<file path="src/rtl/pipe_stage_ctrl.sv">
// rtl/pipe_stage_ctrl.sv - pipeline stage enable/valid sequencer with stall collapse and flush refill
// Optional: define PIPE_STAGE_CTRL_PERF_EN to add the stall_cnt output.
module pipe_stage_ctrl #(
    parameter int STAGES     = 4,
    parameter int REFILL_CYC = 2,
    parameter int SW         = $clog2(STAGES)
) (
    input  logic              clk,
    input  logic              rst,
    input  logic              in_vld,
    output logic              in_rdy,
    input  logic [STAGES-1:0] stall_req,
    input  logic              out_rdy,
    output logic              out_vld,
    input  logic              flush,
    input  logic [SW-1:0]     flush_upto,
    output logic [STAGES-1:0] wrt_en,
    output logic [STAGES-1:0] stg_vld,
    output logic              busy
`ifdef PIPE_STAGE_CTRL_PERF_EN
    ,
    output logic [15:0]       stall_cnt
`endif
);

    localparam int CW = 4;

    typedef enum logic {
        RUN    = 1'b0,
        REFILL = 1'b1
    } state_t;

    state_t            state_q, state_d;
    logic [CW-1:0]     cnt_q, cnt_d;
    logic [STAGES-1:0] stg_vld_q, stg_vld_d;
    logic [STAGES:0]   acc;
    logic [STAGES-1:0] adv;
    logic [31:0]       fu_ext;

    // Ready ripples backward from the sink; an empty stage always accepts.
    always_comb begin
        acc         = '0;
        adv         = '0;
        acc[STAGES] = out_rdy;
        for (int i = STAGES - 1; i >= 0; i--) begin
            adv[i] = stg_vld_q[i] & ~stall_req[i] & acc[i+1];
            acc[i] = ~stg_vld_q[i] | adv[i];
        end
    end

    assign wrt_en  = acc[STAGES-1:0];
    assign stg_vld = stg_vld_q;
    assign out_vld = stg_vld_q[STAGES-1] & ~stall_req[STAGES-1];
    assign fu_ext  = 32'(flush_upto);

    // An out-of-range flush_upto kills every stage, which equals clamping to STAGES-1.
    always_comb begin
        stg_vld_d = stg_vld_q;
        if (acc[0]) begin
            stg_vld_d[0] = in_vld & in_rdy;
        end
        for (int i = 1; i < STAGES; i++) begin
            if (acc[i]) begin
                stg_vld_d[i] = adv[i-1];
            end
        end
        if (flush) begin
            for (int i = 0; i < STAGES; i++) begin
                if (fu_ext >= 32'(i)) begin
                    stg_vld_d[i] = 1'b0;
                end
            end
        end
    end

    always_ff @(posedge clk) begin
        if (rst) begin
            state_q   <= RUN;
            cnt_q     <= '0;
            stg_vld_q <= '0;
        end else begin
            state_q   <= state_d;
            cnt_q     <= cnt_d;
            stg_vld_q <= stg_vld_d;
        end
    end

    always_comb begin
        state_d = state_q;
        cnt_d   = cnt_q;
        case (state_q)
            RUN: begin
                if (flush) begin
                    state_d = REFILL;
                    cnt_d   = CW'(REFILL_CYC - 1);
                end
            end
            REFILL: begin
                if (flush) begin
                    cnt_d = CW'(REFILL_CYC - 1);
                end else if (cnt_q == '0) begin
                    state_d = RUN;
                end else begin
                    cnt_d = cnt_q - 1'b1;
                end
            end
            default: begin
                state_d = RUN;
                cnt_d   = '0;
            end
        endcase
    end

    always_comb begin
        busy   = (state_q == REFILL);
        in_rdy = acc[0] & (state_q == RUN);
    end

`ifdef PIPE_STAGE_CTRL_PERF_EN
    logic [15:0] stall_cnt_q;

    always_ff @(posedge clk) begin
        if (rst) begin
            stall_cnt_q <= '0;
        end else if (stg_vld_q[0] && !acc[0] && (stall_cnt_q != 16'hFFFF)) begin
            stall_cnt_q <= stall_cnt_q + 16'd1;
        end
    end

    assign stall_cnt = stall_cnt_q;
`endif

endmodule

</file>
<file path="config.mk">
export PLATFORM = asap7
export DESIGN_NAME = pipe_stage_ctrl
export DESIGN_NICKNAME = d
export VERILOG_FILES = /design/src/rtl/pipe_stage_ctrl.sv
export SDC_FILE = /design/constraint.sdc
export NUM_CORES = 1
export LEC_CHECK = 0
export BUFFER_PORTS_ARGS = -buffer_cell BUFx2_ASAP7_75t_R
export CAP_MARGIN = 20
export CORE_AREA = 2 2 6.1 6.3
export CORNER = BC
export DETAILED_ROUTE_END_ITERATION = 7
export DIE_AREA = 0 0 8.1 8.3
export PLACE_DENSITY_LB_ADDON = 0.25
export SETUP_SLACK_MARGIN = 40.0
export SKIP_LAST_GASP = 1
export SLEW_MARGIN = 20
export SYNTH_ARGS = -nofsm -noshare
export SYNTH_HDL_FRONTEND = slang
export SYNTH_SLANG_ARGS = --single-unit
</file>
<file path="constraint.sdc">
# times in ps, capacitances in fF
create_clock -name clk -period 260 [get_ports clk]
set_input_delay 13 -clock clk [delete_from_list [all_inputs] [get_ports clk]]
set_output_delay 13 -clock clk [all_outputs]
set_load 0.5 [all_outputs]
</file>
==> results of run 1 <==
## layout make-up
| class | count | area [um^2] | share of cell area |
|---|---|---|---|
| tap | 30 | 0.8748 | 0.08915 |
| timing repair buffer | 24 | 1.750 | 0.1783 |
| clock buffer | 4 | 0.2916 | 0.02972 |
| sequential | 9 | 2.624 | 0.2675 |
| inverter | 9 | 0.4811 | 0.04903 |
| multi-input combinational | 33 | 3.791 | 0.3863 |
## synthesized netlist by cell type
| cell type | number | area share |
|---|---|---|
| DFFHQNx1 | 9 | 0.37 |
| INVx1 | 6 | 0.037 |
| OA21x2 | 4 | 0.058 |
| AOI211x1 | 3 | 0.075 |
| AOI21x1 | 3 | 0.050 |
| OA211x2 | 3 | 0.050 |
| OR2x2 | 3 | 0.037 |
| AND3x1 | 2 | 0.025 |
| AND4x1 | 2 | 0.029 |
| AO21x1 | 2 | 0.025 |
| BUFx2 | 2 | 0.021 |
| NOR2x1 | 2 | 0.025 |
| OAI21x1 | 2 | 0.033 |
| AND2x2 | 1 | 0.012 |
| AO22x1 | 1 | 0.019 |
| AOI221x1 | 1 | 0.029 |
| INVx2 | 1 | 0.0083 |
| INVx3 | 1 | 0.010 |
| INVx4 | 1 | 0.012 |
| NAND3x1 | 1 | 0.023 |
| OR3x1 | 1 | 0.012 |
| OR4x1 | 1 | 0.014 |
| XNOR2x2 | 1 | 0.023 |
## power by group through the flow
stage / clock network [mW] / registers [mW] / logic [mW]
floorplan: 0 / 0.0563 / 0.00900
global placement: 0 / 0.0565 / 0.0154
detailed placement: 0 / 0.0565 / 0.0153
CTS: 0.0401 / 0.0549 / 0.0161
global route: 0.0427 / 0.0549 / 0.0169
finish: 0.0397 / 0.0549 / 0.0160
## per-layer routing
metal,wire (um),GRT usage,share of wire,vias to the layer above
M1,-,-,-,237
M2,60,0.06020,0.38,278
M3,62,0.04875,0.39,32
M4,16,0.01860,0.10,16
M5,19,0.02862,0.12,0
M6,0,0,0,0
M7,0,0,0,-
## metrics by stage
step	std cells	worst slack, ps	hold WS, ps	power (mW)
after floorplan	53	121.1	14.10	0.06535
after global placement	102	109.1	28.81	0.07193
after detailed placement	102	108.5	29.09	0.07185
after CTS	109	74.69	5.075	0.1111
after global routing	109	69.88	4.959	0.1145
final	109	75.71	5.588	0.1105
## cell families after synthesis
group / synth area share
AO/OA/AOI/OAI: 0.3375
buffers and inverters: 0.08903
XOR/XNOR: 0.02277
flip-flops: 0.3727
AND/OR/NAND/NOR: 0.1781
## tightest hold or removal path, stage by stage
cell      delay (ps)
BUFx2             11
OA21x2            15
AOI211x1           7
## flip-flops by register name (all words and copies together) (netlist names)
| name | flops |
|---|---|
| stg_vld | 4 |
| busy | 1 |
| cnt_q | 4 |
## what timing repair did
item                      in CTS  in global routing
setup buffers                  0                  0
resized for setup              0                  0
hold buffers                   3                  0
hold endpoints to repair       3                  0
## worst paths after layout
| path | depth (start not counted) | end | startpoint |
|---|---|---|---|
| worst max-delay path | 5 | in_rdy | stg_vld[3]$_SDFF_PP0_ |
| worst min-delay path | 3 | stg_vld[1]$_SDFF_PP0_ | flush_upto[0] |
| worst max register to register | 4 | cnt_q[2]$_SDFFE_PP0P_ | cnt_q[2]$_SDFFE_PP0P_ |
| worst min register to register | 2 | cnt_q[3]$_SDFFE_PP0P_ | cnt_q[3]$_SDFFE_PP0P_ |
==> impl_results.md, run 1 <==
* Vias/cell at about 5.2
* Core area at ~16 um^2
* Status: finished clean
* Final Setup Violations at 0
* Internal power at 0.08215 mW
* Grt ovf at 0
* Vias in the first global route at ~570
* Combinational Power Share at 0.144
* Tmin final at 184.3 ps
* Detailed-router iteration count before antenna repair at 2
* Setup TNS at 0 ps
* Dpl hpwl at between 100 and 150 um
* First-pass GRT wire length at between 200 and 300 um
* Final WL at 159 um
* # fillers at 99
* Share of cells above drive strength 1 at 0.5443
* DR vias at around 560
* Deepest clock path buffer count at 2
* RSZ-0062 raised after global routing: no
* Area grow syn2layout at 39.34%
* Inserted Clock Buffers at 3
* Final worst path period share at 0.7088
* Max-Cap Viols at 0
* Largest net degree at the start of global routing at 9
* Max Fclk at 5426 MHz
* Crit-path max cell delay at around 48 ps
* Ys Warns at 1
* CP dominant cell by count: OA211x2
* Final hold viol count at 0
* Clk slew on worst S/H paths at 13 ps
* Seq pwr share at 0.496
* Final max-slew violation count at 0
* CTS sink cnt at 9
* Post-synthesis area per instance at 0.1329 um^2
* Drt wl/cell at between 1 and 1.5 um
* Slew @ Worst Pin at about 36 ps
* Pwr dens at between 10,000 and 15,000 nW/um^2
* Die Footprint at roughly 67 um^2
* Nets at around 90
* H-tree depth at 1
* DRC Markers at 0
* Leak pwr at 5.843 nW
* Number of routed nets with antenna violations at 0
* Root buffer cell: BUFx2
* CTS tree: done
* Setup CP Type: register to output port
* Flop2flop setup slack at roughly 120 ps
* Die width at between 8 and 9 um
* Syn Inst Count at 53
* Height of the die at a little over 8 um
* I/O pin total at 22
* HP Class: input pin to register
* Most frequent cells in the layout: BUFx2 (28), DFFHQNx1 (9), INVx1 (6)
* Peak VDD IR at 0.002466 V
* Seq/Total Area, Yosys at 0.3727
* Commonest non-fill, non-tap cell in the layout: BUFx2
* Placer Congestion at between 0.5 and 0.6
* Total GRT Usage at 0.03112
* Crit path DAT at approximately 170 ps
* Slowest-stage cell, CP: DFFHQNx1
* Cell variety after synth at 23
* Final core utilization at 0.6063
* Critical path capture point type: output port
* Headroom to the max-slew limit at 0.8889
* Starting Density at 0.4351
* ANT cells at 0
* Worst Path Required at ~250 ps
* #FFs+latches synth at 9
* Initial DRC Count at 14
* Mapped Area at roughly 7.0 um^2
* CP delay by family, top: compound AO/OA/AOI/OAI gates
* Final Instance Area at 9.812 um^2
* CP max FO at 3
* Port buffer count at 21
* Area post-placement at 9.302 um^2
* CP Launch Type: register
* Worst Skew at roughly 1.5 ps
* Standard-cell row count at 15
* Worst-skew pair later-pin latency at between 20 and 30 ps
* Sw Pwr at 0.02839 mW
* Crit-path cells: INVx4 -> OA211x2 -> OA211x2 -> AOI211x1 -> BUFx2
* Switch share at 0.2568
* Buf/Inv on CP at 2
* Clock network fraction of total power at 0.359
* Post-synth net total at 64
Power figures use the tool's default switching activity.
==> run 2, diff against run 1 <==
--- a/config.mk
+++ b/config.mk
@@ -5,12 +5,13 @@
 export SDC_FILE = /design/constraint.sdc
 export NUM_CORES = 1
 export LEC_CHECK = 0
+export ABC_AREA = 1
 export BUFFER_PORTS_ARGS = -buffer_cell BUFx2_ASAP7_75t_R
 export CAP_MARGIN = 20
-export CORE_AREA = 2 2 6.1 6.3
+export CORE_MARGIN = 2
+export CORE_UTILIZATION = 42
 export CORNER = BC
 export DETAILED_ROUTE_END_ITERATION = 7
-export DIE_AREA = 0 0 8.1 8.3
 export PLACE_DENSITY_LB_ADDON = 0.25
 export SETUP_SLACK_MARGIN = 40.0
 export SKIP_LAST_GASP = 1
==> constraint.sdc (replaced) <==
# times in ps, capacitances in fF
create_clock -name clk -period 150 [get_ports clk]
set_input_delay 7.5 -clock clk [delete_from_list [all_inputs] [get_ports clk]]
set_output_delay 7.5 -clock clk [all_outputs]
set_load 0.5 [all_outputs]
==> impl_results.md, run 2 <==
* Leak pwr at around 7.8 nW
* Critical path capture point type: output port
* DR vias at 624
* Largest net degree at the start of global routing at 6
* Main combinational cell family by area after synthesis: compound AO/OA/AOI/OAI gates
* GR Util M3 at 0.07050
* Peak VDD IR at approximately 0.0045 V
* Vias/cell at 4.913
* Xor/xnor share of the synthesized area at 0
* Initial DRC Count at 10
* Status: complete, but fails checks
* Post-synthesis area per instance at 0.1171 um^2
* Inserted Clock Buffers at 3
* Gr busiest metal: M3
* Worst Skew at approximately 1.5 ps
* Mapped Area at 7.028 um^2
* Grt ovf at 0
* Ys Warns at 1
* Slew @ Worst Pin at ~30 ps
* Final max-slew violation count at 0
* Post-synth net total at 71
* Number of routed nets with antenna violations at 0
* I/O pin total at 22
* CTS tree: done
* Headroom to the max-slew limit at 0.9067
* Final worst path period share at 1.052
* # fillers at 95
* Setup CP Type: register to output port
* DRC Markers at 0
* WHS at about 2 ps
* Root buffer cell: BUFx2
* M4 GRT Util at 0.01781
* Post-synthesis adder-cell area fraction at 0
* Post-synth top area cell: DFFHQNx1
* Crit path DAT at around 150 ps
* Pwr dens at roughly 18,000 nW/um^2
* CP max FO at 3
* Detailed-router iteration count before antenna repair at 2
* Synth cell count leaders: INVx1 (13), DFFHQNx1 (9), AO21x1 (7), AOI21x1 (7)
* Final WL at 174 um
* HP Class: input pin to register
* Final Worst Setup Slack at -7.828 ps
* Vias in the first global route at between 600 and 700
* Top cells by area, synth: DFFHQNx1 (37%), AOI21x1 (12%), AO21x1 (8.7%)
* Compound-Gate Fraction of Synth Area at 0.3465
* Top-count cell post-synth: INVx1
* Max Fclk at about 6300 MHz
* Failing checks: setup timing
* Max-Cap Viols at 0
* #FFs+latches synth at 9
* Share of the synthesized area in the top cell type at 0.3734
* H-tree depth at 1
* Syn Inst Count at 60
* CTS sink cnt at 9
* Area grow syn2layout at 57.67%
* Top_reg_cell synth: DFFHQNx1
* Share of cells above drive strength 1 at 0.5455
* Height of the die at a little over 8 um
* Finished Layout Cells at between 100 and 150
* Standard-cell row count at 14
* Dpl hpwl at roughly 130 um
* Tmin final at ~160 ps
* Seq/Total Area, Yosys at 0.3734
* Die Footprint at ~65 um^2
* Simple-gate area share of the yosys netlist at 0.1784
* Deepest clock path buffer count at 2
* Register area at around 2.7 um^2
* Placer Congestion at 0.4993
* Post-Place Cells at ~110
* Worst Path Required at 143 ps
* Nets at between 100 and 150
* First-pass GRT wire length at just under 300 um
* M2 Resource Use GR at 0.06326
* Final Setup Violations at 2
* RSZ-0062 raised after global routing: yes
* Port buffer count at 21
* Core area at about 15 um^2
* Worst-skew pair later-pin latency at roughly 28 ps
* Commonest non-fill, non-tap cell in the layout: BUFx2
* Area of the multi-input gates at 3.805 um^2
* CP Launch Type: register
* ANT cells at 0
* Cell variety after synth at 15
* Most frequent cells in the layout: BUFx2 (27), INVx1 (12), BUFx3 (11)
* Clk slew on worst S/H paths at approximately 12 ps
* Total GRT Usage at 0.03495
* Async SR Flop Fraction at 0
* Starting Density at 0.4653
* Final hold viol count at 0
* Die width at slightly above 8 um
* Drt wl/cell at ~1.4 um
[run 2: cells by family after synthesis]
| group | Yosys count |
|---|---|
| AO/OA/AOI/OAI | 23 |
| AND/OR/NAND/NOR | 13 |
| buffers and inverters | 15 |
| flip-flops | 9 |
[run 2: area by class of cell]
type	count	share of cell area
multi-input cells	36	0.3434
clock buffers	4	0.02632
well taps	28	0.07368
repair buffers	35	0.2513
flip-flops and latches	9	0.2395
inverters	15	0.06579
[run 2: metrics by stage]
stage | setup TNS [ps] | utilization | instance area [um^2] | total power [mW] | setup WS [ps]
floorplan | 0 | - | 7.057 | 0.1184 | 23.88
global placement | 0 | 0.6226 | 9.404 | 0.1311 | 13.71
detailed placement | 0 | 0.6226 | 9.404 | 0.1313 | 11.96
CTS | -8.939 | 0.7124 | 10.76 | 0.2022 | -7.024
global route | -30.23 | 0.7336 | 11.08 | 0.2109 | -16.28
finish | -9.087 | 0.7336 | 11.08 | 0.2036 | -7.828
[run 2: critical path, cell delays in order (launching register included)]
cell	delay [ps]
DFFHQNx2	44
AOI21x1	12
OAI21x1	14
AOI21x1	11
OAI21x1	15
AND2x4	16
BUFx6f	10
[run 2: repair_timing]
action / CTS / global route
hold buffers: 3 / 1
gates cloned: 0 / 0
setup buffers: 8 / 2
gates resized for setup: 4 / 2
endpoints found under the hold margin: 3 / 1
endpoints found under the setup margin: 15 / 17
pin swaps: 4 / 5
[run 2: worst paths after layout]
| path | start | end | slack, ps | cells past startpoint |
|---|---|---|---|---|
| hold / removal | rst | stg_vld[2]$_SDFF_PP0_ | 2 | 3 |
| setup / recovery | stg_vld[3]$_SDFF_PP0_ | in_rdy | -8 | 6 |
| hold reg to reg | stg_vld[0]$_SDFFE_PP0P_ | stg_vld[1]$_SDFF_PP0_ | 49 | 2 |
| setup reg to reg | stg_vld[3]$_SDFF_PP0_ | stg_vld[0]$_SDFFE_PP0P_ | 13 | 7 |
[run 2: where the power goes]
group	total [mW]	switching (mW)	internal, mW
combinational	0.0410	0.0186	0.0224
clock	0.0667	0.0314	0.0353
sequential	0.0960	0.00269	0.0933
total	0.204	0.0527	0.151
[run 2: routing by layer]
metal  share of wire  wire [um]
M2              0.36         62
M3              0.49         86
M4             0.092         16
M5             0.046          8
M6                 0          0
M7                 0          0
==> run 3, diff against run 2 <==
--- a/config.mk
+++ b/config.mk
@@ -13,6 +13,7 @@
 export CORNER = BC
 export DETAILED_ROUTE_END_ITERATION = 7
 export PLACE_DENSITY_LB_ADDON = 0.25
+export RECOVER_POWER = 100
 export SETUP_SLACK_MARGIN = 40.0
 export SKIP_LAST_GASP = 1
 export SLEW_MARGIN = 20
==> impl_results.md, run 3 (synthesized netlist as in run 2, its figures left out) <==
* Pwr dens at about 19,000 nW/um^2
* Slew @ Worst Pin at between 20 and 30 ps
* Setup CP Type: register to output port
* Crit-path cells: AOI21x1 -> OAI21x1 -> AOI21x1 -> OAI21x1 -> AND2x4 -> BUFx6f
* Share of cells above drive strength 1 at 0.5051
* Seq pwr share at 0.473
* Failing checks: setup timing
* Switch share at 0.2584
* Worst Skew at roughly 1.5 ps
* Sw Pwr at about 0.052 mW
* Worst Path Required at about 140 ps
* HP Class: input pin to register
* Clk slew on worst S/H paths at between 10 and 15 ps
* Max-Cap Viols at 0
* CP Launch Type: register
* Worst-skew pair later-pin latency at around 28 ps
* Hold Crit Start: rst
* Final Setup Violations at 2
* Final max-slew violation count at 0
* Buf/Inv on CP at 1
* Dpl hpwl at ~130 um
* Die width at slightly above 8 um
* Crit-path max cell delay at roughly 44 ps
* Setup TNS at -14.10 ps
* Port buffer count at 21
* Final Worst Setup Slack at -7.801 ps
* Number of routed nets with antenna violations at 0
* Nets at ~110
* Worst r2r src: stg_vld[3]$_SDFF_PP0_
* Tmin final at about 160 ps
* Grt ovf at 0
* Placer Congestion at 0.4993
* ANT cells at 0
* Final worst path period share at 1.052
* Flop2flop setup slack at 13 ps
* RR Endpoint: stg_vld[0]$_SDFFE_PP0P_
* DR vias at ~620
* Cell depth of the worst flop-to-flop path at 7
* Status: complete, but fails checks
* Hold Path Sink: stg_vld[2]$_SDFF_PP0_
* Slowest-stage cell, CP: DFFHQNx2
* Die Footprint at around 65 um^2
* Leak pwr at about 7.6 nW
* CP delay by family, top: compound AO/OA/AOI/OAI gates
* H-tree depth at 1
* Root buffer cell: BUFx2
* Deepest clock path buffer count at 2
* Final hold viol count at 0
* Vias/cell at about 4.9
* Initial DRC Count at 10
* First-pass GRT wire length at between 200 and 300 um
* CP max FO at 3
* Vias in the first global route at 642
* Hold Path Stages at 3
* CTS sink cnt at 9
* Peak VDD IR at about 0.0045 V
* Max Fclk at between 6000 and 7000 MHz
* RSZ-0062 raised after global routing: yes
* I/O pin total at 22
* WHS at 1.880 ps
* Internal power at between 0.1 and 0.15 mW
* Inserted Clock Buffers at 3
* Critical path capture point type: output port
* Core area at around 15 um^2
* DRC Markers at 0
* Largest net degree at the start of global routing at 6
* Drt wl/cell at between 1 and 1.5 um
* Crit path DAT at about 150 ps
* Total GRT Usage at 0.03495
* Starting Density at 0.4653
* CTS tree: done
* Detailed-router iteration count before antenna repair at 2
* Height of the die at ~8.1 um
* Standard-cell row count at 14
* Clock network fraction of total power at 0.330
* Combinational Power Share at 0.197
* Most frequent cells in the layout: BUFx2 (27), INVx1 (15), BUFx3 (11)
* Headroom to the max-slew limit at 0.9064
* Commonest non-fill, non-tap cell in the layout: BUFx2
* Final WL at around 170 um
* Area grow syn2layout at 54.97%
-- run 3: changes by cell type in the layout (fill, tap and decap cells not counted) --
cell    change
INVx1       +3
INVx2       -2
AND3x1      +1
AND3x4      -1
INVx4       -1
-- run 3: power groups by stage --
stage	clock, mW	sequential [mW]	combinational [mW]
floorplan	0	0.0987	0.0197
global placement	0	0.0991	0.0320
detailed placement	0	0.0992	0.0321
CTS	0.0675	0.0959	0.0389
global route	0.0720	0.0957	0.0420
finish	0.0667	0.0957	0.0398
-- run 3: worst max path at each step --
| stage | startpoint | to | slack, ps | depth (start not counted) |
|---|---|---|---|---|
| final | stg_vld[3]$_SDFF_PP0_ | in_rdy | -8 | 6 |
| after global routing | stg_vld[3]$_SDFF_PP0_ | in_rdy | -16 | 6 |
| after CTS | stg_vld[3]$_SDFF_PP0_ | in_rdy | -7 | 6 |
| after detailed placement | stg_vld[3]$_SDFF_PP0_ | in_rdy | 12 | 6 |
| after global placement | stg_vld[3]$_SDFF_PP0_ | in_rdy | 14 | 6 |
| after floorplan | cnt_q[0]$_SDFFE_PP0P_ | cnt_q[2]$_SDFFE_PP0P_ | 24 | 4 |
-- run 3: area by class of cell --
| class | instances | area, um^2 |
|---|---|---|
| fill | 98 | 4.214 |
| multi-input combinational | 36 | 3.689 |
| timing repair buffer | 35 | 2.785 |
| sequential | 9 | 2.654 |
| tap | 28 | 0.8165 |
| inverter | 15 | 0.6561 |
| clock buffer | 4 | 0.2916 |
-- run 3: stage by stage --
| stage | utilization | setup slack [ps] | area [um^2] | power [mW] | std cells |
|---|---|---|---|---|---|
| after floorplan | - | 23.88 | 7.057 | 0.1184 | 60 |
| after global placement | 0.6226 | 13.71 | 9.404 | 0.1311 | 109 |
| after detailed placement | 0.6226 | 11.96 | 9.404 | 0.1313 | 109 |
| after CTS | 0.7124 | -7.024 | 10.76 | 0.2022 | 124 |
| after global routing | 0.7210 | -16.28 | 10.89 | 0.2097 | 127 |
| final | 0.7210 | -7.801 | 10.89 | 0.2022 | 127 |
-- run 3: per-layer routing --
metal / share of wire / wire, um / GRT usage / vias to the layer above
M1: - / - / - / 270
M2: 0.35 / 60 / 0.06326 / 311
M3: 0.51 / 88 / 0.07050 / 28
M4: 0.092 / 16 / 0.01781 / 14
M5: 0.046 / 8 / 0.01866 / 0
M6: 0 / 0 / 0 / 0
M7: 0 / 0 / 0 / -
-- run 3: timing repair --
| item | CTS | global route |
|---|---|---|
| setup buffers | 8 | 2 |
| hold endpoints to repair | 3 | 1 |
| hold buffers | 3 | 1 |
| pin swaps | 4 | 5 |
| resized for setup | 4 | 2 |
| setup endpoints to repair | 15 | 17 |
-- run 3: worst register-to-register path: cells and delay by family, from the launching register on --
family / cells / stage delay (ps)
flops: 1 / 44
compound gates: 5 / 57
buf+inv: 2 / 28
